===== config.mk =====
export PLATFORM = ihp-sg13g2
export DESIGN_NAME = mem_port_arbiter
export DESIGN_NICKNAME = d
export VERILOG_FILES = /design/src/rtl/mem_port_arbiter.sv
export SDC_FILE = /design/constraint.sdc
export NUM_CORES = 1
export LEC_CHECK = 0
export BUFFER_PORTS_ARGS = -buffer_cell sg13g2_buf_2
export CAP_MARGIN = 40
export CORE_ASPECT_RATIO = 0.8
export CORE_MARGIN = 22
export CORE_UTILIZATION = 40
export CTS_CLUSTER_DIAMETER = 50
export CTS_CLUSTER_SIZE = 5
export DETAILED_ROUTE_END_ITERATION = 10
export PLACE_DENSITY = 0.75
export REMOVE_ABC_BUFFERS = 1
export SLEW_MARGIN = 20
export SYNTH_ARGS = -nofsm -noshare
export SYNTH_HDL_FRONTEND = slang
export SYNTH_SLANG_ARGS = --single-unit

===== constraint.sdc =====
create_clock -name clk -period 1.4 [get_ports clk]
set_clock_uncertainty 0.1 [all_clocks]
set_input_delay 0.14 -clock clk [delete_from_list [all_inputs] [get_ports clk]]
set_output_delay 0.14 -clock clk [all_outputs]
set_load 0.1 [all_outputs]

===== src/rtl/mem_port_arbiter.sv =====
// Four-requester arbiter for a single-port data memory: IDLE/ISSUE/WAIT/DONE FSM,
// round-robin grant by default, fixed priority (index 0 highest) when ARB_FIXED_PRIO_EN is defined.
module mem_port_arbiter #(
    parameter int ADDR_W = 8,
    parameter int DATA_W = 16,
    parameter int RD_LAT = 1    // legal range 1..7
) (
    input  logic                  clk,
    input  logic                  rst,
    input  logic [3:0]            req,
    input  logic [3:0]            we,
    input  logic [4*ADDR_W-1:0]   addr,
    input  logic [4*DATA_W-1:0]   wdata,
    output logic [3:0]            ack,
    output logic [DATA_W-1:0]     rdata,
    output logic                  stall,
    output logic [ADDR_W-1:0]     mem_addr,
    output logic [DATA_W-1:0]     mem_wdata,
    output logic                  mem_we,
    output logic                  mem_re,
    input  logic [DATA_W-1:0]     mem_rdata
);

    typedef enum logic [1:0] {
        S_IDLE  = 2'd0,
        S_ISSUE = 2'd1,
        S_WAIT  = 2'd2,
        S_DONE  = 2'd3
    } state_t;

    localparam logic [2:0] LAT_INIT = 3'(RD_LAT - 1);

    state_t              state;
    state_t              state_n;
    logic [1:0]          grant_idx;
    logic                grant_vld;
    logic [1:0]          win_l;
    logic                we_l;
    logic [ADDR_W-1:0]   addr_l;
    logic [DATA_W-1:0]   wdata_l;
    logic [2:0]          lat_cnt;
    logic [DATA_W-1:0]   rdata_r;

`ifdef ARB_FIXED_PRIO_EN
    // Scan downward so the lowest set index is the last (winning) assignment.
    always_comb begin
        grant_vld = |req;
        grant_idx = 2'd0;
        for (int i = 3; i >= 0; i--) begin
            if (req[i]) grant_idx = 2'(i);
        end
    end
`else
    logic [1:0] rr_ptr;
    logic [1:0] cand;

    always_comb begin
        // NOTE: every variable written here gets a default first, otherwise a latch is inferred.
        grant_vld = 1'b0;
        grant_idx = rr_ptr;
        cand      = rr_ptr;
        for (int i = 0; i < 4; i++) begin
            cand = rr_ptr + 2'(i);
            if (!grant_vld && req[cand]) begin
                grant_vld = 1'b1;
                grant_idx = cand;
            end
        end
    end

    always_ff @(posedge clk or negedge rst) begin
        if (!rst) begin
            rr_ptr <= 2'd0;
        end else if (state == S_IDLE && grant_vld) begin
            rr_ptr <= grant_idx + 2'd1;
        end
    end
`endif

    // NOTE: sequential state uses non-blocking assignments so every flop samples pre-edge values.
    always_ff @(posedge clk or negedge rst) begin
        if (!rst) begin
            state <= S_IDLE;
        end else begin
            state <= state_n;
        end
    end

    always_comb begin
        state_n = state;
        unique case (state)
            S_IDLE:  if (grant_vld) state_n = S_ISSUE;
            S_ISSUE: state_n = we_l ? S_DONE : S_WAIT;
            S_WAIT:  if (lat_cnt == 3'd0) state_n = S_DONE;
            S_DONE:  state_n = S_IDLE;
            default: state_n = S_IDLE;
        endcase
    end

    // Transaction is latched at grant; later changes on the requester side are ignored.
    always_ff @(posedge clk or negedge rst) begin
        if (!rst) begin
            win_l   <= 2'd0;
            we_l    <= 1'b0;
            addr_l  <= '0;
            wdata_l <= '0;
            lat_cnt <= 3'd0;
            rdata_r <= '0;
        end else begin
            unique case (state)
                S_IDLE: begin
                    if (grant_vld) begin
                        win_l   <= grant_idx;
                        we_l    <= we[grant_idx];
                        addr_l  <= addr[grant_idx*ADDR_W +: ADDR_W];
                        wdata_l <= wdata[grant_idx*DATA_W +: DATA_W];
                        rdata_r <= '0;
                    end
                end
                S_ISSUE: begin
                    if (!we_l) lat_cnt <= LAT_INIT;
                end
                S_WAIT: begin
                    if (lat_cnt == 3'd0) rdata_r <= mem_rdata;
                    else                 lat_cnt <= lat_cnt - 3'd1;
                end
                default: ;
            endcase
        end
    end

    // Outputs decode from the state register only, so reset clears them immediately.
    always_comb begin
        ack       = 4'b0000;
        rdata     = '0;
        mem_addr  = '0;
        mem_wdata = '0;
        mem_we    = 1'b0;
        mem_re    = 1'b0;
        unique case (state)
            S_ISSUE: begin
                mem_addr  = addr_l;
                mem_wdata = wdata_l;
                mem_we    = we_l;
                mem_re    = !we_l;
            end
            S_WAIT: begin
                mem_addr = addr_l;
            end
            S_DONE: begin
                ack[win_l] = 1'b1;
                rdata      = rdata_r;
            end
            default: ;
        endcase
    end

    assign stall = (|req) && !(|ack);

endmodule


# [Word level (Yosys, flattened, before mapping)]
# Index checks and enable logic that the tools add are counted.
[op_classes] n_addsub=5 shifts=2 order_cmp=7 eq_ne=7 n_reduce_logical=22 n_mux=35
[op_table] operator="2-to-1 mux 16 bit" count=4
[op_table] operator="indexed part select 64 x 7 -> 16 bit" count=1
[op_table] operator="case mux 16 bit (2 select lines)" count=1
[op_table] operator="indexed part select 32 x 6 -> 8 bit" count=1
[op_table] operator="less-than comparator 2 x 3 -> 1 bit (second input constant)" count=6
[op_table] operator="2-to-1 mux 1 bit" count=13
[op_table] operator="binary-select mux 1 bit (select 2 bit)" count=5
[op_table] operator="2-to-1 mux 2 bit" count=5
[op_table] operator="2-to-1 mux 8 bit" count=1
[op_table] operator="!= test 2 bit (second input constant)" count=4
[op_table] operator="case mux 2 bit (4 select lines)" count=1
[op_table] operator="OR reduction 4 bit" count=2
[op_table] operator="logical AND 1 bit" count=6
[op_table] operator="2-to-1 mux 3 bit" count=2
[op_table] operator="case mux 3 bit (2 select lines)" count=1
[op_table] operator="AND reduction 3 bit" count=2
[op_table] operator="zero test 1 bit" count=5
[op_table] operator="adder 2 x 1 -> 2 bit (second input constant)" count=2
[op_table] operator="adder 2 bit (second input constant)" count=2
[op_table] operator="equality test 2 bit (second input constant)" count=2
[op_table] operator="2-to-1 mux 4 bit" count=1
[op_table] operator="AND reduction 2 bit" count=2
[op_table] operator="nonzero test 2 bit" count=2
[op_table] operator="zero test 3 bit" count=1
[op_table] operator="6 further kinds" count=6
[word_totals] output_inout_bits=47 in_bits=122 elab_cells=86 ff_bits=50

# [Depth between registers and ports, before layout]
# Gate-level depths: netlist (run 1).
[depth] ltp_word=14 mapped_depth=9 depth_no_buf=6

# [Worst setup path before layout (run 1)]
# OpenSTA, ideal clock, no wires.
[synth_timing] kind="register to register" from="register state[0]" to="register lat_cnt[2]" synth_period_minus_slack_ps=1547 stages_incl_launch_ff=5 arrival_ps=1292 t_required_ps=1145 setup_ps=155 n_path_buf=1 slack_ps=-147 path_cell_list="dfrbpq_1 > nor2b_1 > buf_1 > nor2b_1 > nor3_1"
[synth_via] elab_chain_cells=3 word_cells_on_any_way=7 cone_classes="eq/ne (4); mux (1); reduce/logical (2)"
[synth_lines] item="from (decl)" line="33" rtl="state_t state;"
[synth_lines] item="from (signal assigned)" line="85" rtl="state <= state_n;"
[synth_lines] item="equality test 2 bit / equality test 2 x 1 -> 1 bit (equally long branches)" line="110" rtl="unique case (state)"
[synth_lines] item="!= test 2 bit (no source line) / nonzero test 2 bit (equally long branches)"
[synth_lines] item="AND reduction 3 bit (no source line)"
[synth_lines] item="to (signal assigned)" line="125" rtl="else lat_cnt <= lat_cnt - 3'd1;"
[synth_lines] item="to (decl)" line="41" rtl="logic [2:0] lat_cnt;"
# Parallel ways exist; a longest one is shown, timed or not.
# A chain may end at the register's enable or synchronous reset.

# [Worst setup path in the final report (run 1)]
[layout_timing] from="register rr_ptr[1]" to="register addr_l[4]"
[layout_via] elab_chain_cells=13 word_cells_on_any_way=26 cone_classes="add/sub (3); shift (1); mux (15); reduce/logical (7)"
[layout_lines] item="from (decl)" line="54" rtl="logic [1:0] rr_ptr;"
[layout_lines] item="from (signal assigned)" line="75" rtl="rr_ptr <= grant_idx + 2'd1;"
[layout_lines] item="branches (longest 13 deep; another with adder 2 x 1 -> 2 bit)"
[layout_lines] item="to (signal assigned)" line="115" rtl="addr_l <= addr[grant_idx*ADDR_W +: ADDR_W];"
[layout_lines] item="to (decl)" line="39" rtl="logic [ADDR_W-1:0] addr_l;"
# Several ways; the timed one is not identified. The select of a mux whose other input is x is not followed.

==> results.txt, run 1 <==
The total negative slack is 0 ps. The tapcell count is 0. The cell repeated most along the worst path is sg13g2_buf_2. Leaving out fill and tap cells, the most frequent cell in the layout is sg13g2_buf_2.

The max-capacitance violation count came out at 0. The sequential standard cell area came out at 2457 sq um. The critical path goes through or2_1, a21oi_2, o21ai_1, buf_2, buf_8, buf_2, mux2_1, a22oi_1, nand2_1. The total CTS buffers is 9. The leakage power total came out at 382.5 nW.

The minimum clock period after layout came out at 1372 ps. The detailed router's first-iteration violation count came out at 157. The TritonCTS clock tree is done. The maximum single-stage delay on the critical path came out at 210 ps. The routed wire length per instance is 29.02 microns. The transition time at the pin with the least slew margin came out at 229.5 ps.

The number of max-fanout violations in the final report is 0. For this run, the number of Yosys warnings is 1. The endpoint kind of the worst setup timing path is a flip-flop. Setup repair after global routing could not meet its margin everywhere. The share of layout cells above drive strength 1 is 41.18%. In this run the tightest slew margin relative to its limit is 90.85%. The final-report max-slew violation count was 0. The distinct cell type count of the synthesized netlist is 24. The die is 174.4 microns wide. Detailed routing inserted a total of 3,131 vias. The number of detailed-route iterations in the first pass is 4. The Metal4 wirelength from detailed routing is 474 microns.

The all-layer global routing usage is 8.162%. Clock-pin slew was measured on the worst setup and hold paths at 50 ps. Dividing the final minimum period by the clock period gives 98.01%. The cell count after synthesis came out at 325. The min-delay analysis places its worst path in the category in2reg. In the layout the commonest cells are sg13g2_buf_2 (146), sg13g2_nand2_1 (55), sg13g2_mux2_1 (51). The latest clock arrival within the worst-skew pair came out at 230 ps. The net count of the finished layout is 679. The growth of design area from synthesis to finish is 60.08%. The synthesized cell area came out at 5445 sq um.

The number of diodes is 0. The highest attainable clock frequency came out at 728.8 MHz. The effective utilization at floorplan came out at 41.01%.

The clock root buffer is sg13g2_buf_4. The maximum vdd ir drop is 10.91 mV. The residual overflow from global routing came out at 0.

After detailed routing, the wire length on Metal2 is 9.801 mm. The post-layout utilization of the core is 65.66%. Summing all multi-input logic gate instances after layout gives 2613 sq um.

For this run, the register share of the synthesized area comes to 45.00%. The half-perimeter wire length after detailed placement came out at 13.09 mm. The flow ran to the end, and the final reports show no timing, DRC or antenna violations. The routed wire length on Metal3 is 6.006 mm. The layout filler cell count came out at 629. Input and output buffers added on the ports amount to 168. The kind of critical path is reg2reg.

The slowest stage of the critical path is the sg13g2_dfrbpq_2 cell. Entering global routing, the biggest net connects 11 pins. The clock sink total came out at 50.

A synthesized cell averages 16.75 sq um. The boundary pin count is 169. CTS built an H-tree with a depth of 3. After synthesis the netlist holds a flip-flop and latch count of 50.

The first global-routing pass estimated 23.45 mm of wire. Setup violations remaining at the end of the flow were counted as 0. The total power per unit cell area came out at 1035 nW/um^2. The via count of the first global-routing pass came out at 3,221. The post-route antenna net violation count came out at 0.

The average via count per standard cell came out at 5.581. The die is 148.4 microns tall. Signal routing reaches up to Metal4. The DRC violation count after routing came out at 0. For the worst setup path, the data arrival time is 1390 ps.

The aggregate routed wire length is 16.28 mm. After floorplanning, the core was divided into 27 placement rows. Routability-driven placement finished with a final weighted congestion of 0.5940. The region available for standard cell placement spans 13,280 sq um. The hold violation count in the final report came to 0. The area of the die is 25,880 sq um. The initial antenna violation count is 0.

The critical path launch point type is a flip-flop. In this run the deepest clock path goes through 2 buffers. The maximum fanout along the worst path came out at 6. The required time at the endpoint of the critical path is 1410 ps.
-- worst max-delay path, delay by kind of cell (launching register included) --
family / cells / cell delay (ps)
buf+inv: 3 / 310
simple gates: 2 / 150
mux: 1 / 170
compound gates: 3 / 320
flops: 1 / 210
-- where the power goes --
part,total [W],switching (W),internal (W)
logic,0.00540,0.00287,0.00253
clock network,0.000573,0.000322,0.000250
registers,0.00305,0.000240,0.00281
total,0.00902,0.00343,0.00559
-- registers in the layout, summed over array words and instances, names as in the netlist --
name and flops:
addr_l 8, lat_cnt 3, rdata_r 16, rr_ptr 2, state 2, wdata_l 16
we_l 1, win_l 2
-- metal layers --
metal	GRT usage [%]	vias to the layer above
Metal5	0	-
Metal2	23.25	1435
Metal3	10.81	77
Metal1	-	1619
Metal4	0.3043	0
-- final timing paths --
check / from / endpoint / slack (ps) / cells after the start
setup reg to reg: rr_ptr[1]$_DFFE_PN0P_ / addr_l[4]$_DFFE_PN0P_ / 30 / 9
setup / recovery: rr_ptr[1]$_DFFE_PN0P_ / addr_l[4]$_DFFE_PN0P_ / 30 / 9
hold reg to reg: addr_l[7]$_DFFE_PN0P_ / addr_l[7]$_DFFE_PN0P_ / 190 / 2
min in group asynchronous: rst / rdata_r[4]$_DFFE_PN0P_ / 40 / 1
hold / removal: mem_rdata[3] / rdata_r[3]$_DFFE_PN0P_ / 10 / 3
max in group asynchronous: rst / addr_l[4]$_DFFE_PN0P_ / 710 / 3
-- through the flow --
step	power [W]	instance area, sq um	setup WS (ps)	hold WS (ps)	instances
finish	0.009018	8716	27.92	10.30	561
global route	0.009409	8716	-58.85	0.3880	561
CTS	0.008654	8352	0.4887	1.579	551
detailed placement	0.007969	7905	-21.18	174.9	522
global placement	0.007851	7905	-13.94	169.2	522
floorplan	0.006056	5140	-1621	137.0	303
-- logic make-up after synthesis --
| kind of cell | count (synthesis) | share of synthesized area, % |
|---|---|---|
| buffers and inverters | 43 | 7.700 |
| muxes | 51 | 17.00 |
| xor gates and xnor gates | 1 | 0.2667 |
| and+or+nand+nor | 124 | 18.97 |
| AOI/OAI and AO/OA | 56 | 11.07 |
| DFF | 50 | 45.00 |
-- cells in the mapped netlist --
master | number | share of area [%]
sg13g2_a21o_1 | 4 | 0.93
sg13g2_a21oi_1 | 3 | 0.50
sg13g2_a221oi_1 | 1 | 0.27
sg13g2_a22oi_1 | 42 | 8.4
sg13g2_and2_1 | 42 | 7.0
sg13g2_buf_1 | 9 | 1.2
sg13g2_buf_16 | 2 | 1.7
sg13g2_buf_2 | 7 | 1.2
sg13g2_buf_4 | 1 | 0.27
sg13g2_buf_8 | 3 | 1.3
sg13g2_dfrbpq_1 | 50 | 45
sg13g2_inv_1 | 21 | 2.1
sg13g2_mux2_1 | 51 | 17
sg13g2_nand2_1 | 55 | 7.3
sg13g2_nand2b_1 | 4 | 0.67
sg13g2_nor2_1 | 3 | 0.40
sg13g2_nor2_2 | 1 | 0.20
sg13g2_nor2b_1 | 6 | 1.0
sg13g2_nor2b_2 | 2 | 0.47
sg13g2_nor3_1 | 7 | 1.2
sg13g2_o21ai_1 | 6 | 1.0
sg13g2_or2_1 | 3 | 0.50
sg13g2_or3_1 | 1 | 0.23
sg13g2_xnor2_1 | 1 | 0.27
-- final cells by class --
class / instances / area share [%]
Multi-Input combinational cell: 232 / 29.98
Inverter: 21 / 1.332
Timing Repair Buffer: 243 / 38.63
Clock inverter: 6 / 0.3747
Clock buffer: 9 / 1.499
Sequential cell: 50 / 28.18
-- what timing repair did --
action,in CTS,in global routing
setup buffers,4,8
gates resized for setup,21,47
endpoints found under the setup margin,46,60
pin swaps,1,31
hold buffers,10,1
endpoints found under the hold margin,10,1
(Power assumes the default switching activity.)
==> inputs of run 2 (changes only) <==
CELL_PAD_IN_SITES_DETAIL_PLACEMENT = 1   (was not set)
CELL_PAD_IN_SITES_GLOBAL_PLACEMENT = 1   (was not set)
CORE_UTILIZATION = 36   (was 40)
PLACE_DENSITY = 0.87   (was 0.75)
==> run 2 against run 1 <==
Effect of this change:
- global-route usage is 0.075 points higher
- via count is 2.6% higher
- design area is 1.3% lower
- sequential cell count stayed put
- sequential share of layout area is 0.38 points higher
- critical path depth is 1 lower
- maximum frequency is 1.6% lower
- non-clock buffer count is 1 higher
- first-iteration DRC count is 4.5% higher
- total power hardly changed
- sequential power hardly changed
- combinational power hardly changed
- critical path type unchanged
- largest cell class unchanged
- largest power group unchanged
==> results.txt, run 2 (synthesis gave the netlist of run 1 again) <==
The maximum vdd ir drop came out at 33.98 mV. After detailed routing, the wire length on Metal2 is 10.64 mm. The number of detailed-route iterations in the first pass is 4. In this run the static leakage power is 400.2 nW.

The data arrival time of the critical path came out at 1410 ps. The tool flagged a number of max-cap violations equal to 0. At the pin with the least slew margin, the transition time is 249.2 ps. Pin placement for this block handled 169 I/O pins. After clock tree synthesis, the clock-pin slew on the worst setup and hold paths is 50 ps. At the placement stage, the worst setup path has a slack of -121.3 ps. The hold violation count in the final report is 0. The post-route antenna net violation count came out at 0. STA classifies the critical path startpoint as a flip-flop. The routed wire length per instance came out at 32.30 microns.

The minimum clock period after layout came out at 1395 ps. The pin count of the biggest net entering global routing is 9. Setup violations remaining at the end of the flow were counted as 0. The chip width came out at 181.5 microns. The height of the die came out at 154 microns. The area of the die is 27,950 sq um. The aggregate routed wire length came out at 18.15 mm. The all-layer global routing usage is 8.237%. The via count of the first global-routing pass came out at 3,441. The layout filler cell count is 952. The kind of critical path is reg2reg. After detailed placement, the design holds a cell count of 522. The overall power came out at 0.009026 W.

The critical path goes through inv_1, a21o_1, o21ai_1, buf_8, buf_2, mux2_1, a22oi_1, nand2_1. The first-pass GRT wire length came out at 25.83 mm. The core region is 14,530 sq um. The count of port buffers added during placement came out at 168. The latest clock arrival within the worst-skew pair came out at 230 ps.

The commonest non-fill, non-tap cell in the layout is sg13g2_buf_2. Measured against its own limit, the worst slew margin works out to 90.06%. For this design the ratio of total power to cell area is 1050 nW/um^2.

The Metal4 wirelength from detailed routing came out at 544 microns. For this block, the via count after detailed routing is 3,212. The number of buffer and inverter stages on the critical path came out at 3. The tree is rooted in a sg13g2_buf_4.

The final-report max-slew violation count is 0. The number of diodes is 0. In the layout the commonest cells are sg13g2_buf_2 (149), sg13g2_nand2_1 (55), sg13g2_mux2_1 (51). The initial antenna violation count is 0.

The worst setup path is captured at a flip-flop. Setup repair after global routing could not meet its margin everywhere. The maximum root-to-sink buffer count is 2. The residual overflow from global routing is 0. The final standard cell count with taps included and fillers excluded came out at 562. The tree built by TritonCTS fans out to 50 sinks. The final-stage net count is 680. The number of placement rows is 28.

The least setup slack across all paths after layout is 5.359 ps. The DRC violation count after routing came out at 0. The cell class contributing the biggest share of worst-path delay is compound AO/OA/AOI/OAI gates.

The growth of design area from synthesis to finish is 57.95%. The average via count per standard cell came out at 5.715. The number of levels in the clock H-tree came out at 3. Among all stages on the critical path, the largest delay is contributed by sg13g2_dfrbpq_2.

In this design, the stage delay of the slowest critical-path cell is 200 ps. The required time at the endpoint of the critical path is 1410 ps. The TritonCTS clock tree is done. The worst path uses 99.62% of the clock period.

The final weighted congestion in routability-driven placement is 0.6044. The number of max-fanout violations in the final report is 0. The worst hold path belongs to the class in2reg. The cell area after layout is 8600 sq um. The maximum fanout along the worst path is 7. The post-place instance area came out at 7771 sq um. The half-perimeter wire length after detailed placement is 14.52 mm. The highest attainable clock frequency came out at 717.0 MHz. The minimum hold slack is 21.31 ps. The run finished with clean final reports. After the first detailed-routing iteration, the DRC count stood at 164. The flow inserted 0 tap cells. The largest registers in the layout are rdata_r (16), wdata_l (16), addr_l (8). The routed wire length on Metal3 is 6.967 mm. The initial utilization of the core area, before any placement, comes to 37.48%. Of the cells placed in the final design, the portion with a size suffix greater than 1 is 39.50%.

Clock tree synthesis inserted a total of 9 buffers.
## run 2: cell count changes in the layout (fill, tap and decap cells not counted)
| cell | delta |
|---|---|
| sg13g2_and2_1 | +6 |
| sg13g2_and2_2 | -6 |
| sg13g2_buf_1 | +1 |
| sg13g2_buf_16 | -5 |
| sg13g2_buf_2 | +3 |
| sg13g2_buf_4 | -6 |
| sg13g2_buf_8 | +7 |
| sg13g2_dlygate4sd3_1 | +1 |
| sg13g2_inv_1 | +1 |
| sg13g2_inv_2 | -1 |
| sg13g2_nand2b_1 | +1 |
| sg13g2_nand2b_2 | -1 |
## run 2: what timing repair did
action                                  CTS  global route
gates resized for setup                  24            36
setup buffers                             1            12
hold buffers                             11             1
endpoints found under the setup margin   46            64
hold endpoints to repair                 11             1
cloned                                    0             0
pin swaps                                 1            30
## run 2: worst reg2reg max path, delay by kind of cell (launching register included)
family | cells | stage delay [ps]
compound gates | 3 | 400
flops | 1 | 200
mux | 1 | 180
simple gates | 1 | 80
buf+inv | 3 | 320
## run 2: where the power goes
part           internal (W)  switching (W)
combinational       0.00245        0.00295
clock              0.000251       0.000329
sequential          0.00281       0.000241
total               0.00551        0.00352
## run 2: area by class of cell
cell class / count / area (sq um) / share of cell area [%]
Inverter: 21 / 114.3 / 1.329
Clock buffer: 9 / 130.6 / 1.519
Sequential cell: 50 / 2457 / 28.57
Timing Repair Buffer: 244 / 3270 / 38.02
Clock inverter: 6 / 32.66 / 0.3797
Multi-Input combinational cell: 232 / 2596 / 30.19
## run 2: routing by layer
metal / vias to the layer above / part of all wire (%) / track usage [%]
Metal3: 70 / 38 / 11.44
Metal1: 1621 / - / -
Metal5: - / 0 / 0
Metal4: 0 / 3.0 / 0.1462
Metal2: 1521 / 59 / 22.83
## run 2: worst paths after layout
path                                        start  slack [ps]  cells past startpoint                       to
max                         rr_ptr[0]$_DFFE_PN0P_           5                      8         we_l$_DFFE_PN0P_
min                                 mem_rdata[13]          20                      3  rdata_r[13]$_DFFE_PN0P_
max reg2reg                 rr_ptr[0]$_DFFE_PN0P_           5                      8         we_l$_DFFE_PN0P_
min reg2reg                wdata_l[4]$_DFFE_PN0P_         180                      2   wdata_l[4]$_DFFE_PN0P_
max in group asynchronous                     rst         800                      3   rdata_r[5]$_DFFE_PN0P_
min in group asynchronous                     rst          30                      1   wdata_l[3]$_DFFE_PN0P_
## run 2: through the flow
step / setup TNS (ps) / utilization (%)
2_1_floorplan: -45550 / -
3_3_place_gp: 0 / 53.48
3_5_place_dp: -740.5 / 53.48
4_1_cts: 0 / 56.81
5_1_grt: -743.7 / 59.19
6_report: 0 / 59.19
==> inputs of run 3 (changes only) <==
CORE_MARGIN = not set   (was 22)
==> run 3 against run 2 <==
Effect of this change:
- core utilization decreased by 0.56 points
- hold slack got worse by 7.9 ps
- non-clock buffer count shrank 4
- largest cell class unchanged
==> results.txt, run 3 (synthesis gave the netlist of run 1 again) <==
The total power per unit cell area is 1040 nW/um^2. The minimum clock period after layout came out at 1369 ps. The detailed-routing wirelength on Metal2 came out at 10.56 mm. The residual overflow from global routing is 0.

The hold violation count in the final report is 0. The tree is rooted in a sg13g2_buf_4. The sequential standard cell area came out at 2457 sq um. Buffers inserted during clock tree synthesis total 9. VDD sags by at most 17.55 mV.

The final weighted congestion in routability-driven placement is 0.5879. The least setup slack across all paths after layout is 31.35 ps. The H-tree was split into 3 levels. The die is 145 microns tall. The number of placement rows is 28. The clock passes through at most 2 buffers.

The slowest stage of the critical path is the sg13g2_dfrbpq_2 cell. Across the placement rows, the number of tap cells is 0. The growth of design area from synthesis to finish is 55.91%. In this run, the number of DRC markers left after iteration 0 of detailed routing was 237. The core area is 14,480 sq um. The data arrival time of the critical path is 1130 ps.

The worst setup slack after placement came out at -87.34 ps. The critical path launch point type is a flip-flop. The maximum single-stage delay on the critical path is 240 ps. The final standard cell count with taps included and fillers excluded is 558.

After the last flow step, the layout net total stands at 676. The post-layout utilization of the core is 58.63%. The aggregate routed wire length came out at 17.78 mm. The all-layer global routing usage is 9.100%. The area of the die is 25,010 sq um. In the final layout, the registers with the most flip-flops are rdata_r (16), wdata_l (16), addr_l (8). The routed wire length per instance is 31.86 microns.

In the routed design, unresolved DRC markers number 0. The final-report max-slew violation count was 0. The kind of cell with the highest combined delay along the critical path is buffers and inverters. The clock-pin slew on the worst setup and hold paths is 50 ps. The post-place instance area came out at 7875 sq um. The multi-input combinational cells in the finished layout cover a total of 2596 sq um. CTS saw 50 sinks. Entering global routing, the biggest net connects 9 pins. The layout filler cell count came out at 995. The class of the worst hold path is in2reg. Once the floorplan was initialized, standard cells occupied 37.61% of the core. Using the TritonRoute via totals, the vias-per-cell ratio works out to 5.778. The maximum fanout along the worst path came out at 8. The worst-case headroom to the max-slew limit is 90.35%. STA puts the critical path data required time at 1160 ps. The flow ran to the end, and the final reports show no timing, DRC or antenna violations. The via count of the first global-routing pass came to 3,374.

The post-route antenna net violation count is 0. The share of layout cells above drive strength 1 came out at 39.78%. In the layout the commonest cells are sg13g2_buf_2 (142), sg13g2_nand2_1 (55), sg13g2_mux2_1 (51). The leakage power total came out at 393.6 nW. The Metal4 wirelength from detailed routing came out at 594 microns. TritonCTS built the clock tree. The final clock period utilization by the worst path came out at 97.76%.

The wire-length estimate of the detail-placed layout is 14.05 mm. The first global-routing pass estimated 25.39 mm of wire. For the pin with the worst max-slew slack, the measured transition is 241.9 ps. Overall power consumption after layout is estimated at 0.008832 W.

The initial antenna violation count was 0. The number of detailed-route iterations in the first pass is 4. The count of port buffers added during placement is 168. Together, buffers and inverters on the worst path number 2. The boundary pin count came out at 169.

Setup violations remaining at the end of the flow were counted as 0. The cell area after layout is 8490 sq um. The number of max-fanout violations in the final report is 0. The routed wire length on Metal3 came out at 6.625 mm. The repair_antennas step left the layout with diodes totalling 0. The total number of vias is 3,224. The commonest non-fill, non-tap cell in the layout is sg13g2_buf_2. The max-capacitance violation count came out at 0. The latest clock arrival within the worst-skew pair is 230 ps. STA classifies the critical path endpoint as an output pin. By startpoint and endpoint, the worst setup path is classified as reg2out.

Setup repair after global routing could not meet its margin everywhere. In this run, placement finished with an instance count of 522. The highest attainable clock frequency came out at 730.6 MHz. The critical path goes through and2_2, buf_1, and2_1, buf_2. The die is 172.5 microns wide.
==> run 3: changes by cell type in the layout (fill, tap and decap cells not counted), sizes merged <==
cell / change
buf: -5
dlygate4sd3: +1
==> run 3: through the flow <==
step | hold slack, ps | setup TNS (ps)
after global routing | 7.391 | -424.0
after detailed placement | 175.3 | -922.8
after global placement | 168.1 | -90.68
final | 13.39 | 0
after CTS | 2.002 | 0
after floorplan | 137.0 | -45550
==> run 3: final cells by class <==
class | count | share of cell area [%]
repair buffers | 240 | 37.21
inverters | 21 | 1.346
flip-flops and latches | 50 | 28.94
multi-input cells | 232 | 30.58
clock inverters | 6 | 0.3847
clock buffers | 9 | 1.539
==> run 3: layer usage <==
metal | vias up | global-route usage (%) | part of all wire [%]
Metal5 | - | 0 | 0
Metal4 | 0 | 0.1932 | 3.3
Metal3 | 75 | 12.15 | 37
Metal2 | 1538 | 25.32 | 59
Metal1 | 1611 | - | -
==> run 3: power breakdown <==
group          total [W]  switching [W]  internal (W)
Sequential       0.00304       0.000239       0.00281
Combinational    0.00520        0.00289       0.00230
Clock           0.000589       0.000339      0.000250
Total            0.00883        0.00347       0.00536
==> run 3: worst register-to-register path: stages (launching register included) <==
cell and delay (ps):
sg13g2_dfrbpq_2 220, sg13g2_nand2_1 70, sg13g2_a21o_1 130, sg13g2_a221oi_1 190, sg13g2_buf_2 140, sg13g2_nor2_2 100
sg13g2_buf_4 120, sg13g2_a22oi_1 100, sg13g2_nand2_1 70
==> run 3: timing repair <==
item,CTS,global route
resized for setup,21,23
endpoints found under the hold margin,11,2
setup buffers,3,6
hold buffers,11,2
pin swaps,1,12
endpoints found under the setup margin,61,66
gates cloned,0,0
==> run 3: worst paths after layout <==
path	cells past startpoint	endpoint	start	slack, ps
worst max-delay path	4	rdata[15]	state[1]$_DFFE_PN0P_	30
worst min-delay path	3	rdata_r[10]$_DFFE_PN0P_	mem_rdata[10]	10
worst max register to register	8	wdata_l[8]$_DFFE_PN0P_	rr_ptr[1]$_DFFE_PN0P_	50
worst min register to register	2	wdata_l[3]$_DFFE_PN0P_	wdata_l[3]$_DFFE_PN0P_	190
max in group asynchronous	3	rdata_r[3]$_DFFE_PN0P_	rst	750
min in group asynchronous	1	lat_cnt[1]$_DFFE_PN0P_	rst	60
